==> src/rtl/pool_rf_ctrl.sv <==
// pool_rf_ctrl
// 2x2, stride-2 max-pooling sequencer for the external 16-entry pooling
// register file. Pixels arrive in raster order, two horizontally adjacent
// pixels per beat. Even rows are parked in the register file. Each odd-row
// beat is merged with the two stored pixels above it, which are fetched one
// at a time through the single read port. The window maximum is then offered
// on a valid/ready output.
//
// Build option:
//   POOL_SIGNED_EN  when defined, max comparisons treat pixels as
//                   two's-complement signed values. The default is unsigned,
//                   for post-ReLU data. Timing, interface and reset values
//                   are the same in both builds.
//
// Ports:
//   clk                   clock
//   nrst                  asynchronous active-low reset
//   clr                   synchronous soft clear, abandons the current frame
//   in_valid / in_ready   input beat handshake
//   in_pix0 / in_pix1     left (even column) / right (odd column) pixel
//   out_valid / out_ready pooled-window handshake
//   out_pix               window maximum
//   out_last              marks the final window of a frame
//   rf_wr                 register-file write enable (both write ports)
//   rf_add_in1/rf_in1     write port 1: left pixel, address 2k
//   rf_add_in2/rf_in2     write port 2: right pixel, address 2k+1
//   rf_add_out            register-file read address
//   rf_rdata              combinational read data for rf_add_out
//
// state | meaning
// FILL  | even row: write each accepted pixel pair to RF addresses 2k/2k+1
// ACC   | odd row: wait for a beat, keep the max of the two new pixels
// RD0   | read stored left pixel (2k), fold it into the running max
// RD1   | read stored right pixel (2k+1), register the window result
// OUT   | present the result until out_ready

module pool_rf_ctrl #(
  parameter int DATA_WIDTH = 8,
  parameter int COLS       = 8,   // even, 2..16, so that 2k+1 fits a 4-bit address
  parameter int ROWS       = 8    // even, >= 2
) (
  input  logic                  clk,
  input  logic                  nrst,
  input  logic                  clr,
  input  logic                  in_valid,
  output logic                  in_ready,
  input  logic [DATA_WIDTH-1:0] in_pix0,
  input  logic [DATA_WIDTH-1:0] in_pix1,
  output logic                  out_valid,
  input  logic                  out_ready,
  output logic [DATA_WIDTH-1:0] out_pix,
  output logic                  out_last,
  output logic                  rf_wr,
  output logic [3:0]            rf_add_in1,
  output logic [3:0]            rf_add_in2,
  output logic [DATA_WIDTH-1:0] rf_in1,
  output logic [DATA_WIDTH-1:0] rf_in2,
  output logic [3:0]            rf_add_out,
  input  logic [DATA_WIDTH-1:0] rf_rdata
);

  localparam int KMAX = COLS / 2 - 1;
  localparam int RMAX = ROWS / 2 - 1;
  localparam int KW   = (COLS / 2 > 1) ? $clog2(COLS / 2) : 1;
  localparam int RW   = (ROWS / 2 > 1) ? $clog2(ROWS / 2) : 1;

  typedef enum logic [2:0] {
    S_FILL = 3'd0,
    S_ACC  = 3'd1,
    S_RD0  = 3'd2,
    S_RD1  = 3'd3,
    S_OUT  = 3'd4
  } state_t;

  state_t                state_q, state_d;
  logic [KW-1:0]         k_q, k_d;
  logic [RW-1:0]         r_q, r_d;
  logic [DATA_WIDTH-1:0] acc_q, acc_d;
  logic [DATA_WIDTH-1:0] out_pix_q, out_pix_d;
  logic                  out_last_q, out_last_d;

  logic                  k_last;
  logic                  r_last;
  logic [3:0]            addr_even;
  logic [3:0]            addr_odd;

  // Comparison without width growth; on a tie either operand is correct.
  function automatic logic [DATA_WIDTH-1:0] pmax(input logic [DATA_WIDTH-1:0] a,
                                                 input logic [DATA_WIDTH-1:0] b);
`ifdef POOL_SIGNED_EN
    return ($signed(a) > $signed(b)) ? a : b;
`else
    return (a > b) ? a : b;
`endif
  endfunction

  assign k_last    = (k_q == KW'(KMAX));
  assign r_last    = (r_q == RW'(RMAX));
  assign addr_even = 4'(k_q) << 1;
  assign addr_odd  = addr_even | 4'd1;

  always_ff @(posedge clk or negedge nrst) begin
    if (!nrst) begin
      state_q    <= S_FILL;
      k_q        <= '0;
      r_q        <= '0;
      acc_q      <= '0;
      out_pix_q  <= '0;
      out_last_q <= 1'b0;
    end else begin
      state_q    <= state_d;
      k_q        <= k_d;
      r_q        <= r_d;
      acc_q      <= acc_d;
      out_pix_q  <= out_pix_d;
      out_last_q <= out_last_d;
    end
  end

  always_comb begin
    state_d    = state_q;
    k_d        = k_q;
    r_d        = r_q;
    acc_d      = acc_q;
    out_pix_d  = out_pix_q;
    out_last_d = out_last_q;
    in_ready   = 1'b0;
    rf_wr      = 1'b0;
    rf_add_in1 = 4'd0;
    rf_add_in2 = 4'd0;
    rf_in1     = '0;
    rf_in2     = '0;
    rf_add_out = 4'd0;

    case (state_q)
      S_FILL: begin
        in_ready = 1'b1;
        // A beat that coincides with clr is dropped, so it must not touch the RF.
        if (in_valid && !clr) begin
          rf_wr      = 1'b1;
          rf_add_in1 = addr_even;
          rf_add_in2 = addr_odd;
          rf_in1     = in_pix0;
          rf_in2     = in_pix1;
          if (k_last) begin
            k_d     = '0;
            state_d = S_ACC;
          end else begin
            k_d = k_q + KW'(1);
          end
        end
      end

      S_ACC: begin
        in_ready = 1'b1;
        if (in_valid) begin
          acc_d   = pmax(in_pix0, in_pix1);
          state_d = S_RD0;
        end
      end

      S_RD0: begin
        rf_add_out = addr_even;
        acc_d      = pmax(acc_q, rf_rdata);
        state_d    = S_RD1;
      end

      S_RD1: begin
        rf_add_out = addr_odd;
        out_pix_d  = pmax(acc_q, rf_rdata);
        out_last_d = k_last && r_last;
        state_d    = S_OUT;
      end

      S_OUT: begin
        if (out_ready) begin
          if (!k_last) begin
            k_d     = k_q + KW'(1);
            state_d = S_ACC;
          end else begin
            k_d     = '0;
            r_d     = r_last ? '0 : r_q + RW'(1);
            state_d = S_FILL;
          end
        end
      end

      default: begin
        state_d = S_FILL;
        k_d     = '0;
        r_d     = '0;
      end
    endcase

    // Soft clear wins over any handshake in the same cycle.
    if (clr) begin
      state_d = S_FILL;
      k_d     = '0;
      r_d     = '0;
    end
  end

  assign out_valid = (state_q == S_OUT);
  assign out_pix   = out_pix_q;
  assign out_last  = out_last_q;

endmodule

==> config.mk <==
export PLATFORM = ihp-sg13g2
export DESIGN_NAME = pool_rf_ctrl
export DESIGN_NICKNAME = d
export VERILOG_FILES = /design/src/rtl/pool_rf_ctrl.sv
export SDC_FILE = /design/constraint.sdc
export NUM_CORES = 1
export LEC_CHECK = 0
export ABC_AREA = 1
export BUFFER_PORTS_ARGS = -buffer_cell sg13g2_buf_2
export CORE_MARGIN = 18
export CORE_UTILIZATION = 36
export DETAILED_ROUTE_END_ITERATION = 12
export PLACE_DENSITY = 0.69
export SETUP_SLACK_MARGIN = 0.4
export SYNTH_ARGS = -nofsm -noshare
export SYNTH_HDL_FRONTEND = slang
export SYNTH_SLANG_ARGS = --single-unit
==> constraint.sdc <==
create_clock -name clk -period 1.1 [get_ports clk]
set_input_delay 0.11 -clock clk [delete_from_list [all_inputs] [get_ports clk]]
set_output_delay 0.11 -clock clk [all_outputs]
set_load 0.1 [all_outputs]
==> ihp-sg13g2_excerpts/config.mk <==
# Some lines of ihp-sg13g2/config.mk
# The design's config.mk overrides what is set with ?=.
export DONT_USE_CELLS += \
sg13g2_lgcp_1 \
sg13g2_sighold \
sg13g2_slgcp_1 \
sg13g2_dfrbp_2
export IO_PLACER_V ?= Metal2
export IO_PLACER_H ?= Metal3
export CORE_MARGIN ?= 17.5
export PLACE_DENSITY ?= 0.65
export MIN_ROUTING_LAYER    ?= Metal2
export MAX_ROUTING_LAYER    ?= Metal5
==> ihp-sg13g2_excerpts/tech.lef <==
# Some lines of ihp-sg13g2/lef/sg13g2_tech.lef
LAYER Metal2
  TYPE ROUTING ;
  DIRECTION VERTICAL ;
  PITCH 0.48 ;
  WIDTH 0.20 ;
END Metal2
LAYER Metal3
  TYPE ROUTING ;
  DIRECTION HORIZONTAL ;
  PITCH 0.42 ;
  WIDTH 0.20 ;
END Metal3
LAYER Metal4
  TYPE ROUTING ;
  DIRECTION VERTICAL ;
  PITCH 0.48 ;
  WIDTH 0.20 ;
END Metal4
LAYER Metal5
  TYPE ROUTING ;
  DIRECTION HORIZONTAL ;
  PITCH 0.42 ;
  WIDTH 0.20 ;
END Metal5
# Some lines of ihp-sg13g2/lef/sg13g2_stdcell.lef
SITE CoreSite
  CLASS CORE ;
  SIZE 0.48 BY 3.78 ;
END CoreSite
==> ihp-sg13g2_excerpts/setRC.tcl <==
# Some lines of ihp-sg13g2/setRC.tcl
# Resistance in kohm and capacitance in pF, per um of wire. Final timing uses extracted values instead.
set_layer_rc -layer Metal2 -resistance 2.53519E-03 -capacitance 1.69121E-04
set_layer_rc -layer Metal3 -resistance 1.54329E-03 -capacitance 1.82832E-04
set_layer_rc -layer Metal4 -resistance 6.31424E-04 -capacitance 1.66454E-04
set_layer_rc -layer Metal5 -resistance 6.84051E-04 -capacitance 8.57431E-05
set_wire_rc -signal -resistance 2.07259E-03 -capacitance 1.73072E-04
set_wire_rc -clock -resistance 2.48603E-03 -capacitance 1.44812E-04
==> ihp-sg13g2_excerpts/cells.lib <==
/* An excerpt, not the whole library; the values are those that the flow read. It holds, for a
   selection of cell families, the type with the most total area after synthesis of the first run.
   It also covers part of the worst setup path after synthesis of the first run. Some of that path's
   arcs have their delay table, with only the index points near the path's slews and loads. Other
   cells, attributes and tables are omitted. */
/* ihp-sg13g2/lib/sg13g2_stdcell_typ_1p20V_25C.lib */
library (sg13g2_stdcell_typ_1p20V_25C) {
  delay_model : table_lookup;
  capacitive_load_unit (1,pf);
  leakage_power_unit : "1pW";
  time_unit : "1ns";
  voltage_unit : "1V";
  nom_temperature : 25;
  nom_voltage : 1.2;
  operating_conditions (sg13g2_stdcell_typ_1p20V_25C) {
    process : 1;
    temperature : 25;
    voltage : 1.2;
  }
  lu_table_template (TIMING_DELAY_7x7ds1) {
    variable_1 : input_net_transition;
    variable_2 : total_output_net_capacitance;
  }
  cell (sg13g2_buf_1) {
    area : 7.2576;
    pin (X) {
      direction : "output";
      function : "A";
      timing () {
        related_pin : "A";
        timing_sense : positive_unate;
        timing_type : combinational;
        cell_rise (TIMING_DELAY_7x7ds1) {
          index_1 ("0.6408, 1.263");
          index_2 ("0.039, 0.0648, 0.108");
          values ( \
            "0.292117, 0.363637, 0.483223", \
            "0.358203, 0.429152, 0.5489" \
          );
        }
      }
    }
    pin (A) {
      direction : "input";
      capacitance : 0.00226339;
    }
  }
  cell (sg13g2_buf_2) {
    area : 9.072;
    pin (X) {
      direction : "output";
      function : "A";
      timing () {
        related_pin : "A";
        timing_sense : positive_unate;
        timing_type : combinational;
        cell_fall (TIMING_DELAY_7x7ds1) {
          index_1 ("0.0186, 0.0966, 0.174");
          index_2 ("0.001, 0.0468, 0.078");
          values ( \
            "0.0610477, 0.122568, 0.157706", \
            "0.0973287, 0.160149, 0.195372", \
            "0.121182, 0.185907, 0.221283" \
          );
        }
      }
    }
    pin (A) {
      direction : "input";
      capacitance : 0.00261926;
    }
  }
  cell (sg13g2_dfrbpq_1) {
    area : 48.9888;
    cell_leakage_power : 510.516;
    pin (Q) {
      direction : "output";
      function : "IQ";
      timing () {
        related_pin : "CLK";
        timing_sense : non_unate;
        timing_type : rising_edge;
        cell_fall (TIMING_DELAY_7x7ds1) {
          index_1 ("0.0186, 0.0966, 0.174");
          index_2 ("0.0234, 0.039, 0.0648");
          values ( \
            "0.209118, 0.243731, 0.300859", \
            "0.246853, 0.281603, 0.338701", \
            "0.272107, 0.306819, 0.363899" \
          );
        }
      }
    }
    pin (CLK) {
      direction : "input";
      capacitance : 0.00276968;
    }
    pin (D) {
      direction : "input";
      capacitance : 0.00141962;
    }
    pin (RESET_B) {
      direction : "input";
      capacitance : 0.00508666;
    }
    ff (IQ,IQN) {
      clear : "RESET_B'";
      clocked_on : "CLK";
      next_state : "D";
    }
  }
  cell (sg13g2_inv_1) {
    area : 5.4432;
    cell_leakage_power : 63.0032;
    pin (Y) {
      direction : "output";
      function : "!(A)";
      timing () {
        related_pin : "A";
        timing_sense : negative_unate;
        timing_type : combinational;
        cell_fall (TIMING_DELAY_7x7ds1) {
          index_1 ("0.0186, 0.0966, 0.174");
          index_2 ("0.001, 0.0234");
          values ( \
            "0.0198838, 0.0721482", \
            "0.0396842, 0.11785", \
            "0.0504068, 0.151895" \
          );
        }
      }
    }
    pin (A) {
      direction : "input";
      capacitance : 0.00286745;
    }
  }
  cell (sg13g2_inv_2) {
    area : 7.2576;
    pin (Y) {
      direction : "output";
      function : "!(A)";
      timing () {
        related_pin : "A";
        timing_sense : negative_unate;
        timing_type : combinational;
        cell_fall (TIMING_DELAY_7x7ds1) {
          index_1 ("0.3294, 0.6408, 1.263");
          index_2 ("0.001, 0.0468");
          values ( \
            "0.0539328, 0.201876", \
            "0.0687964, 0.27678", \
            "0.0883517, 0.380479" \
          );
        }
      }
    }
    pin (A) {
      direction : "input";
      capacitance : 0.00567488;
    }
  }
  cell (sg13g2_nand2_1) {
    area : 7.2576;
    cell_leakage_power : 81.2456;
    pin (Y) {
      direction : "output";
      function : "!(A*B)";
    }
    pin (A) {
      direction : "input";
      capacitance : 0.00288593;
    }
    pin (B) {
      direction : "input";
      capacitance : 0.00297812;
    }
  }
  cell (sg13g2_nor2_1) {
    area : 7.2576;
    cell_leakage_power : 82.9235;
    pin (Y) {
      direction : "output";
      function : "!(A+B)";
      timing () {
        related_pin : "A";
        timing_sense : negative_unate;
        timing_type : combinational;
        cell_rise (TIMING_DELAY_7x7ds1) {
          index_1 ("0.0186, 0.0966");
          index_2 ("0.001, 0.0234");
          values ( \
            "0.0419479, 0.172917", \
            "0.0656106, 0.20404" \
          );
        }
      }
      timing () {
        related_pin : "B";
        timing_sense : negative_unate;
        timing_type : combinational;
        cell_rise (TIMING_DELAY_7x7ds1) {
          index_1 ("0.0186, 0.0966");
          index_2 ("0.001, 0.0234, 0.039, 0.0648, 0.108, 0.18");
          values ( \
            "0.0354437, 0.167884, 0.257977, 0.406183, 0.654438, 1.06774", \
            "0.0583183, 0.203188, 0.293381, 0.442158, 0.690831, 1.10461" \
          );
        }
      }
    }
    pin (A) {
      direction : "input";
      capacitance : 0.00304068;
    }
    pin (B) {
      direction : "input";
      capacitance : 0.00291906;
    }
  }
}
* Use of the excerpt's cells after synthesis of the first run
** Cells by type
- dfrbpq_1 :: count 24, total area 1175.7 um^2
- nand2_1 :: count 46, total area 333.8 um^2
- nor2_1 :: count 37, total area 268.5 um^2
- inv_1 :: count 46, total area 250.4 um^2
- buf_1 :: count 8, total area 58.1 um^2
- inv_2 :: count 4, total area 29.0 um^2
- buf_2 :: count 2, total area 18.1 um^2
- types not in the excerpt (21) :: count 96, total area 1048.5 um^2
- all cells :: count 263, total area 3182.2 um^2

* Slew, load and delay along the worst setup path after synthesis of the first run
Ideal clock, no wire load.
** Launch
- Kind :: reg2out
- Clock arrival at the launching flip-flop :: 0.0000 ns
** Arc by arc
- dfrbpq_1 :: timing arc CLK to Q, edges rise to fall, input transition 0.0000 ns, load 0.0239 pF, arc delay 0.2013 ns
- nor2_1 :: timing arc A to Y, edges fall to rise, input transition 0.0803 ns, load 0.0121 pF, arc delay 0.1284 ns
- inv_1 :: timing arc A to Y, edges rise to fall, input transition 0.1204 ns, load 0.0028 pF, arc delay 0.0500 ns
- nor2_1 :: timing arc B to Y, edges fall to rise, input transition 0.0339 ns, load 0.0089 pF, arc delay 0.0878 ns
- inv_1 :: timing arc A to Y, edges rise to fall, input transition 0.0934 ns, load 0.0028 pF, arc delay 0.0452 ns
- nor2_1 :: timing arc B to Y, edges fall to rise, input transition 0.0298 ns, load 0.1081 pF, arc delay 0.6600 ns
- inv_2 :: timing arc A to Y, edges rise to fall, input transition 0.8870 ns, load 0.0253 pF, arc delay 0.2048 ns
- buf_2 :: timing arc A to X, edges fall to fall, input transition 0.1720 ns, load 0.0284 pF, arc delay 0.1593 ns
- nor2_1 :: timing arc B to Y, edges fall to rise, input transition 0.0594 ns, load 0.1023 pF, arc delay 0.6407 ns
- buf_1 :: timing arc A to X, edges rise to rise, input transition 0.8407 ns, load 0.1000 pF, arc delay 0.4822 ns
** At the end point
- Data arrival time :: 2.6596 ns
- Required time :: 0.9900 ns
- Setup slack :: -1.6696 ns

==> impl_results.md, run 1 <==
* Worst Tran Pin Value at 0.243 ns
* Post-Syn Instances at 263
* Initial Util at 37.5%
* DRC violations left at 0
* VDD IR max at 15.2 mV
* Synthesized flop and latch total at 24
* DR WL/cell at 22.7 um
* Std-Cell Rows at 24
* Tcrit/Tclk final at 110%
* Cts hold-fix bufs at 0
* Width of the die at 130 um
* Die Y-Extent at 130 um
* Die ar. at 16900 um2
* Setup violations, final at 34
* Port bufs at 64
* CTS tree: built
* WP data required at 0.99 ns
* Post-Route WL at 8720 um
* Non-Filler Instances at 385
* Setup ws final at -0.107 ns
* Internal cell power at 3.37 mW
* Cell area after synthesis at 3180 um2
* Final Slew Violations at 0
* MaxCap Viol Count at 0
* Clock buffer count from CTS at 5
* # Taps at 0
* Clock latency on the worst-skew pair at 0.19 ns
* Initial DRT Pass Iterations at 4
* ANT nets after route at 0
* Root buffer cell: buf_4
* P_leak at 249 nW
* Failing checks: negative setup slack
* WHS at 0.133 ns
* Crit end category: output port
* Total net switching power at 2.31 mW
* Min Tclk post-route at 1.21 ns
* Htree depth at 2
* Final Skew at 0.00458 ns
* Clock network fraction of design power at 6.8%
* Power per cell area at 1000 nW/um2
* Worst Setup Path Type: register to output port
* Most frequent cells in the layout: 40 x buf_2, 39 x buf_1, 36 x inv_1, 36 x nand2_1, 27 x nor2_2
* Global-route wire length before repair at 13100 um
* Max Used Layer: Metal4
* Nets@finish at 413
* Commonest non-fill, non-tap cell in the layout: buf_2
* # IOs at 69
* RePlAce Congestion at 0.544
* Post-Place Cells at 351
* Total Routing Usage GR at 6.69%
* Worst Path Arrival at 1.10 ns
* Post-synthesis sequential area ratio at 36.9%
* Routed wl Metal4 at 480 um
* Ys flop type: dfrbpq_1
* DR vias/cell at 5.41
* Vias post-DR at 2082
* Fmax at 828 MHz
* Antenna cell count at 0
* Hold WC Path Type: input port to asynchronous set/reset pin
* Pre-CTS setup slack at -0.111 ns
* DRT iter0 DRCs at 135
* Metal3 wire len at 3620 um
* Sw Share at 40.7%
* Fraction of layout instances using a drive strength above 1 at 43.6%
* RSZ-0062 raised after global routing: true
* Largest net degree at the start of global routing at 9
* Wl on Metal2 at 4620 um
* CP startpoint kind: register
* Worst slew margin at 90.3%
* Clock transition at path regs at 0.05 ns
* Final Hold Viols at 0
* DP HPWL at 6390 um
* Pins over their fanout limit at 0
* Clock sink count at 24
* Syn Area/Cell at 12.1 um2
* Logic gate share of total power at 60.0%
* Seq pwr share at 33.2%
* Distinct cell type count of the synthesized netlist at 28
* Layout area overhead at 77.9%
* Run status: finished, violations left
* Synth Warn # at 1
* Clk buf depth at 2
* Worst R2R Path Depth at 8
* GR Overflow Total at 0
* Core area at 8490 um2
* Number of global-route vias before repair at 2082
* Antenna violations before repair at 0
* Crit path max fanout at 8
## path summary, 6_finish.rpt
check,from,endpoint,slack (ns)
setup / recovery,state_q[2]$_DFFE_PN0P_,rf_in1[0],-0.11
hold reg to reg,r_q[0]$_DFFE_PN0P_,r_q[0]$_DFFE_PN0P_,0.33
setup reg to reg,acc_q[7]$_DFFE_PN0P_,acc_q[5]$_DFFE_PN0P_,-0.06
hold / removal,nrst,state_q[2]$_DFFE_PN0P_,0.13
max in group asynchronous,nrst,acc_q[5]$_DFFE_PN0P_,0.65
min in group clk,in_pix0[7],acc_q[7]$_DFFE_PN0P_,0.16
## cells by family (layout without fill, tap and decap cells)
family | after synthesis | after routing | share of synthesized area (%)
buffers and inverters | 61 | 180 | 11.9
muxes | 8 | 8 | 4.56
xor gates and xnor gates | 4 | 4 | 1.82
DFF | 24 | 24 | 36.9
and+or+nand+nor | 130 | 130 | 33.8
other | 1 | 4 | 0.228
AOI/OAI and AO/OA | 35 | 35 | 10.8
## worst max-delay path: stages (launching register included)
cell and delay, ns:
dfrbpq_2 0.20, nor2_2 0.08, inv_2 0.04, nor2_2 0.08
inv_2 0.04, nor2_2 0.08, inv_4 0.08, buf_16 0.09
nor2_2 0.10, buf_16 0.12
## sequential cells by signal, summed over array words and instances (netlist names)
| signal | count |
|---|---|
| out_last | 1 |
| acc_q | 8 |
| k_q | 2 |
| state_q | 3 |
| r_q | 2 |
| out_pix | 8 |
## final cells by class
| cell class | instances | area [um2] |
|---|---|---|
| clock buffer | 8 | 94.3 |
| tie | 4 | 29.0 |
| multi-input combinational | 177 | 1800 |
| sequential | 24 | 1180 |
| timing repair buffer | 122 | 2240 |
| fill | 399 | 2830 |
| inverter | 50 | 305 |
## power groups by stage
stage / combinational [mW] / sequential [mW] / clock (mW)
final: 3.41 / 1.88 / 0.385
after global routing: 3.60 / 1.91 / 0.435
after CTS: 3.11 / 1.85 / 0.399
after detailed placement: 2.67 / 1.87 / 0
after global placement: 2.63 / 1.85 / 0
after floorplan: 1.42 / 2.28 / 0
## routing by layer
layer   up-vias  global-route usage (%)
Metal5        -                       0
Metal3       81                    10.1
Metal1     1084                       -
Metal4        0                       0
Metal2      917                    17.7
## repair_timing
item	4_1_cts	5_1_grt
pin swaps	24	11
resized for setup	70	21
cloned	0	0
setup buffers	20	6
hold endpoints to repair	0	0
endpoints found under the setup margin	60	60
## Yosys cell counts (2+ instances only)
cell,instances,area (um2)
a21oi_1,14,127
a22oi_1,6,65.1
buf_1,8,58.1
buf_2,2,18.1
dfrbpq_1,24,1180
inv_1,46,250
inv_2,4,29.0
mux2_1,8,145
nand2_1,46,334
nand2_2,10,109
nand3_1,18,163
nand4_1,2,21.8
nor2_1,37,269
nor2_2,2,21.8
nor2b_1,4,36.3
nor3_1,6,54.4
nor3_2,2,32.7
o21ai_1,12,109
xor2_1,3,43.5
## metrics by stage
step                      utilization [%]  TNS (ns)  cell area (um2)  power (mW)
after global routing                 66.7     -5.93             5660        5.95
after global placement               56.8    -0.378             4820        4.48
after detailed placement             56.8    -0.699             4820        4.54
after floorplan                         -    -15.23             3370        3.71
after CTS                            64.4     -1.60             5460        5.36
final                                66.7     -2.22             5660        5.68
Note: power is estimated with default switching activity, not from simulation.
==> inputs of run 2 (changes only) <==
--- a/config.mk
+++ b/config.mk
@@ -7,6 +7,7 @@
 export LEC_CHECK = 0
 export ABC_AREA = 1
 export BUFFER_PORTS_ARGS = -buffer_cell sg13g2_buf_2
+export CORE_ASPECT_RATIO = 1.25
 export CORE_MARGIN = 18
 export CORE_UTILIZATION = 36
 export DETAILED_ROUTE_END_ITERATION = 12
==> run 2 against run 1 <==
Net effect: the run still ends with negative setup slack unresolved; critical path depth rose by 4; via count rose by 8.2%; fmax fell by 5.1%; routed wire length rose by 12%; global-route usage rose by 0.70 points; design area rose by 4.5%; critical path type is now register to register; critical endpoint is now acc_q[6]$_DFFE_PN0P_; largest cell class unchanged.
==> impl_results.md, run 2 (synthesized netlist as in run 1, its figures left out) <==
* Total Routing Usage GR at 7.39% (+0.70 points)
* Core area at 8520 um2 (+0.38%)
* DP HPWL at 6470 um (+1.4%)
* Hold WC Path Type: input port to asynchronous set/reset pin
* Global-route wire length before repair at 14000 um (+6.8%)
* # IOs at 69 (unchanged)
* Commonest non-fill, non-tap cell in the layout: buf_1
* DR vias/cell at 5.57 (+3.1%)
* Initial Util at 37.3% (-0.14 points)
* R2r startpoint: acc_q[0]$_DFFE_PN0P_
* Crit end category: register
* VDD IR max at 8.12 mV (-46%)
* Fmax at 786 MHz (-5.1%)
* GR Overflow Total at 0 (unchanged)
* Worst Setup Path Type: register to register
* DRC violations left at 0 (unchanged)
* Antenna violations before repair at 0 (unchanged)
* P_leak at 243 nW (-2.5%)
* RSZ-0062 raised after global routing: true
* Final Skew at 0.00459 ns (+0.00000762 ns)
* Fraction of layout instances using a drive strength above 1 at 45.8% (+2.2 points)
* DRT iter0 DRCs at 229 (+70%)
* Setup ws final at -0.172 ns (-0.0650 ns)
* Post-Route WL at 9730 um (+12%)
* Nets@finish at 432 (+4.6%)
* Initial DRT Pass Iterations at 5 (+1)
* # Taps at 0 (unchanged)
* CP startpoint: acc_q[0]$_DFFE_PN0P_
* Worst R2R Path Depth at 13 (+5)
* Worst slew margin at 90.8% (+0.44 points)
* Largest net degree at the start of global routing at 9 (unchanged)
* Logic gate share of total power at 61.2% (+1.2 points)
* DR WL/cell at 24.1 um (+6.3%)
* MaxCap Viol Count at 0 (unchanged)
* Final Slew Violations at 0 (unchanged)
* Antenna cell count at 0 (unchanged)
* Die ar. at 16900 um2 (+0.25%)
* Crit path max fanout at 5 (-3)
* CP startpoint kind: register
* Internal cell power at 3.43 mW (+1.9%)
* Vias post-DR at 2252 (+8.2%)
* Clock buffer count from CTS at 5 (unchanged)
* Worst Path Arrival at 1.35 ns (+0.25 ns)
* Tcrit/Tclk final at 116% (+5.9 points)
* Sw Share at 41.4% (+0.75 points)
* Power per cell area at 991 nW/um2 (-1.3%)
* Root buffer cell: buf_4
* WP data required at 1.17 ns (+0.18 ns)
* R2R Path End: acc_q[6]$_DFFE_PN0P_
* Width of the die at 120 um (-7.6%)
* Final Hold Viols at 0 (unchanged)
* Clock latency on the worst-skew pair at 0.19 ns (about the same)
* Layout area overhead at 85.9%
* CTS tree: built
* Worst Tran Pin Value at 0.232 ns (-0.0111 ns)
* Clock network fraction of design power at 6.6% (-0.2 points)
* Clk buf depth at 2 (unchanged)
* Number of global-route vias before repair at 2171 (+4.3%)
* Pins over their fanout limit at 0 (unchanged)
* ANT nets after route at 0 (unchanged)
* Run status: finished, violations left
* Die Y-Extent at 141 um (+8.5%)
* R2R Setup Slk at -0.17 ns (-0.11 ns)
* Most frequent cells in the layout: 50 x buf_1, 42 x buf_2, 34 x inv_1, 33 x nand2_1, 28 x nor2_2
* Htree depth at 2 (unchanged)
* Pre-CTS setup slack at -0.109 ns (+0.00218 ns)
* Clock transition at path regs at 0.05 ns (about the same)
* WHS at 0.147 ns (+0.0134 ns)
* Seq pwr share at 32.2% (-1.0 points)
* RePlAce Congestion at 0.508 (-6.7%)
* Failing checks: negative setup slack
* Clock sink count at 24 (unchanged)
* Setup violations, final at 42 (+24%)
* Std-Cell Rows at 27 (+13%)
* Cts hold-fix bufs at 0 (unchanged)
* Min Tclk post-route at 1.27 ns (+0.0650 ns)
* Total net switching power at 2.43 mW (+5.1%)
* Port bufs at 64 (unchanged)
## run 2: cell types whose count changed in the layout (fill, tap and decap cells not counted), sizes merged
cell	before	now
buf	130	149
## run 2: how the worst max path moves through the flow
stage / endpoint
finish: acc_q[6]$_DFFE_PN0P_
global route: rf_in1[6]
CTS: rf_in1[6]
global placement: acc_q[1]$_DFFE_PN0P_
floorplan: rf_add_in2[1]
detailed placement: acc_q[1]$_DFFE_PN0P_
## run 2: per-layer routing
metal / routed length [um] / share of wire (%) / vias up / track usage, %
Metal2: 5570 / 57 / 1010 / 21.2
Metal5: 0 / 0 / - / 0
Metal1: - / - / 1125 / -
Metal3: 3530 / 36 / 117 / 9.73
Metal4: 628 / 6.5 / 0 / 0
## run 2: final cells by class
type	count	area, um2
Clock buffer	8	94.3
Fill cell	382	2610
Inverter	50	319
Multi-Input combinational cell	177	1830
Sequential cell	24	1180
Tie cell	4	29.0
Timing Repair Buffer	141	2460
## run 2: metrics by stage
stage	std cells	setup TNS [ns]	cell area [um2]	utilization (%)	power, mW
after floorplan	266	-15.23	3370	-	3.71
after global placement	352	-0.318	4800	56.3	4.47
after detailed placement	352	-0.591	4800	56.3	4.52
after CTS	395	-1.39	5620	65.9	5.43
after global routing	404	-8.45	5910	69.4	6.11
final	404	-5.01	5910	69.4	5.86
## run 2: what timing repair did
item                       4_1_cts  5_1_grt
resized for setup               83       32
pin swaps                       31       16
setup endpoints to repair       60       56
setup buffers                   35        9
## run 2: critical path: stages (launching register included)
cell and delay (ns):
dfrbpq_2 0.20, inv_2 0.04, o21ai_1 0.06, nand3_1 0.05, nand3_1 0.12, nand2_1 0.08, nand2_2 0.05, nand2_2 0.03
nand2_2 0.10, buf_1 0.09, buf_2 0.08, o21ai_1 0.12, a21oi_1 0.09, nand2_1 0.04
## run 2: power by group through the flow
| stage | clock [mW] | sequential (mW) | combinational (mW) |
|---|---|---|---|
| finish | 0.385 | 1.89 | 3.58 |
| global route | 0.423 | 1.92 | 3.77 |
| CTS | 0.390 | 1.86 | 3.18 |
| detailed placement | 0 | 1.86 | 2.65 |
| global placement | 0 | 1.86 | 2.61 |
| floorplan | 0 | 2.28 | 1.42 |
==> inputs of run 3 (changes only) <==
--- a/config.mk
+++ b/config.mk
@@ -6,7 +6,7 @@
 export NUM_CORES = 1
 export LEC_CHECK = 0
 export ABC_AREA = 1
-export BUFFER_PORTS_ARGS = -buffer_cell sg13g2_buf_2
+export BUFFER_PORTS_ARGS = -buffer_cell sg13g2_buf_4
 export CORE_ASPECT_RATIO = 1.25
 export CORE_MARGIN = 18
 export CORE_UTILIZATION = 36
==> run 3 against run 2 <==
Net effect: the run still ends with negative setup slack unresolved; fmax grew 4.0%; sequential cell count is the same; core utilization shrank 5.9 points; clock-buffer cell count is the same; via count shrank 7.9%; worst hold slack lost 0.063 ns; sequential power is essentially flat; sequential share of layout area grew 1.9 points; critical endpoint is now rf_in2[5]; largest cell class unchanged.
==> impl_results.md, run 3 (synthesized netlist as in run 1, its figures left out) <==
* Seq pwr share at 33.9% (+1.7 points)
* VDD IR max at 6.49 mV (-20%)
* Total Routing Usage GR at 6.78% (-0.62 points)
* R2R Setup Slk at -0.09 ns (+0.08 ns)
* Die ar. at 16900 um2 (unchanged)
* Min Tclk post-route at 1.22 ns (-0.0488 ns)
* Die Y-Extent at 141 um (unchanged)
* Layout area overhead at 70.0%
* Width of the die at 120 um (unchanged)
* DRC violations left at 0 (unchanged)
* Initial Util at 37.3% (unchanged)
* Fraction of layout instances using a drive strength above 1 at 41.6% (-4.2 points)
* Antenna violations before repair at 0 (unchanged)
* Antenna cell count at 0 (unchanged)
* Final Skew at 0.00621 ns (+0.00162 ns)
* Total net switching power at 2.28 mW (-6.0%)
* Worst Setup Path Type: register to output port
* Clock buffer count from CTS at 5 (unchanged)
* Tcrit/Tclk final at 111% (-4.4 points)
* CTS tree: built
* Htree depth at 2 (unchanged)
* Crit path capture: rf_in2[5]
* GR Overflow Total at 0 (unchanged)
* Failing checks: negative setup slack
* Worst Tran Pin Value at 0.218 ns (-0.0134 ns)
* CP startpoint kind: register
* Setup ws final at -0.124 ns (+0.0488 ns)
* R2R Path End: out_pix[3]$_DFFE_PN0P_
* Worst path bufs/invs at 5 (+2)
* Most frequent cells in the layout: 51 x buf_1, 40 x buf_8, 37 x buf_4, 36 x inv_1, 36 x nand2_1
* DR vias/cell at 5.26 (-5.6%)
* Final Hold Viols at 0 (unchanged)
* Root buffer cell: buf_4
* Clock latency on the worst-skew pair at 0.19 ns (about the same)
* Std-Cell Rows at 27 (unchanged)
* DRT iter0 DRCs at 134 (-41%)
* Internal cell power at 3.25 mW (-5.4%)
* WP depth at 9 (-4)
* Fmax at 817 MHz (+4.0%)
* Largest net degree at the start of global routing at 9 (unchanged)
* Setup violations, final at 35 (-17%)
* Commonest non-fill, non-tap cell in the layout: buf_1
* Critical path, cell by cell: nor2_2 -> inv_2 -> nor2_2 -> inv_2 -> nor2_2 -> inv_4 -> buf_8 -> nor2_2 -> buf_8
* Slowest stage delay, CP at 0.20 ns (about the same)
* R2r startpoint: acc_q[2]$_DFFE_PN0P_
* Clock network fraction of design power at 7.0% (+0.4 points)
* Number of global-route vias before repair at 2026 (-6.7%)
* Final-layout fill cell count at 435 (+14%)
* DR WL/cell at 21.3 um (-12%)
* Crit path max fanout at 7 (+2)
* Clock transition at path regs at 0.04 ns (about the same)
* CP delay by family, top: buffers and inverters
* Power per cell area at 1020 nW/um2 (+3.2%)
* RePlAce Congestion at 0.520 (+2.4%)
* # IOs at 69 (unchanged)
* Crit-path most repeated cell: nor2_2
* Post-Route WL at 8390 um (-14%)
* CP startpoint: state_q[1]$_DFFE_PN0P_
* MaxCap Viol Count at 0 (unchanged)
* Initial DRT Pass Iterations at 4 (-1)
* RSZ-0062 raised after global routing: true
* Clock sink count at 24 (unchanged)
* Core area at 8520 um2 (unchanged)
* Worst Path Arrival at 1.11 ns (-0.24 ns)
* Port bufs at 64 (unchanged)
* Sw Share at 41.3% (-0.16 points)
* Hold WC Path Type: input port to register
* Finished Core Util at 63.5% (-5.9 points)
* Final Slew Violations at 0 (unchanged)
* Worst slew margin at 91.3% (+0.54 points)
* Logic gate share of total power at 59.1% (-2.1 points)
* Nets@finish at 422 (-2.3%)
* Vias post-DR at 2074 (-7.9%)
* P_leak at 253 nW (+4.4%)
* Run status: finished, violations left
* Crit-path slowest cell: dfrbpq_2
* Global-route wire length before repair at 12800 um (-8.4%)
* Clk buf depth at 2 (unchanged)
* Crit end category: output port
* Pre-CTS setup slack at -0.100 ns (+0.00864 ns)
* Worst R2R Path Depth at 10 (-3)
* DP HPWL at 6190 um (-4.3%)
* # Taps at 0 (unchanged)
* WP data required at 0.99 ns (-0.18 ns)
* ANT nets after route at 0 (unchanged)
* Pins over their fanout limit at 0 (unchanged)
-- run 3: power by group through the flow --
| stage | registers [mW] | logic (mW) | clock network (mW) |
|---|---|---|---|
| global placement | 1.86 | 2.48 | 0 |
| floorplan | 2.28 | 1.42 | 0 |
| CTS | 1.85 | 2.94 | 0.391 |
| detailed placement | 1.87 | 2.51 | 0 |
| global route | 1.91 | 3.47 | 0.422 |
| finish | 1.88 | 3.27 | 0.385 |
-- run 3: area by class of cell --
type                       instances  area [um2]  area share [%]
timing repair buffer             131        2000            37.0
multi-input combinational        177        1800            33.2
clock buffer                       8        94.3            1.74
inverter                          50         301            5.57
sequential                        24        1180            21.9
tie                                4        29.0           0.537
-- run 3: worst register-to-register path, stage by stage, from the launching register on --
cell and delay [ns]:
dfrbpq_1 0.19, buf_1 0.09, nand2_1 0.05, nand3_1 0.08, nand2_1 0.05, nand2_1 0.05
nand2_1 0.04, nand2_2 0.10, buf_8 0.11, o21ai_1 0.17, mux2_1 0.14
-- run 3: repair_timing --
action | 4_1_cts | 5_1_grt
endpoints found under the setup margin | 51 | 57
hold buffers | 0 | 0
gates resized for setup | 70 | 24
setup buffers | 20 | 13
cloned | 0 | 0
pin swaps | 17 | 12
-- run 3: per-layer routing --
metal	vias to the layer above	global-route usage, %	wire [um]	share of wire (%)
Metal1	1099	-	-	-
Metal2	921	19.2	5000	60
Metal3	54	9.11	3130	37
Metal4	0	0	268	3.2
Metal5	-	0	0	0
-- run 3: worst min-delay path by stage --
stage | to | depth (start not counted) | slack, ns | startpoint
floorplan | state_q[1]$_DFFE_PN0P_ | 1 | 0.17 | clr
global placement | state_q[1]$_DFFE_PN0P_ | 2 | 0.27 | clr
detailed placement | state_q[1]$_DFFE_PN0P_ | 2 | 0.27 | clr
CTS | state_q[1]$_DFFE_PN0P_ | 2 | 0.08 | clr
global route | state_q[1]$_DFFE_PN0P_ | 2 | 0.07 | clr
finish | state_q[1]$_DFFE_PN0P_ | 2 | 0.08 | clr
-- run 3: stage by stage --
stage                     cells  total power, mW  cell area, um2  setup TNS, ns  hold slack, ns
after floorplan             266             3.71            3370         -15.23           0.169
after global placement      353             4.34            4400         -0.250           0.273
after detailed placement    353             4.38            4400         -0.375           0.272
after CTS                   381             5.18            5130         -0.710          0.0773
after global routing        394             5.80            5410          -4.73          0.0740
final                       394             5.53            5410          -2.41          0.0834
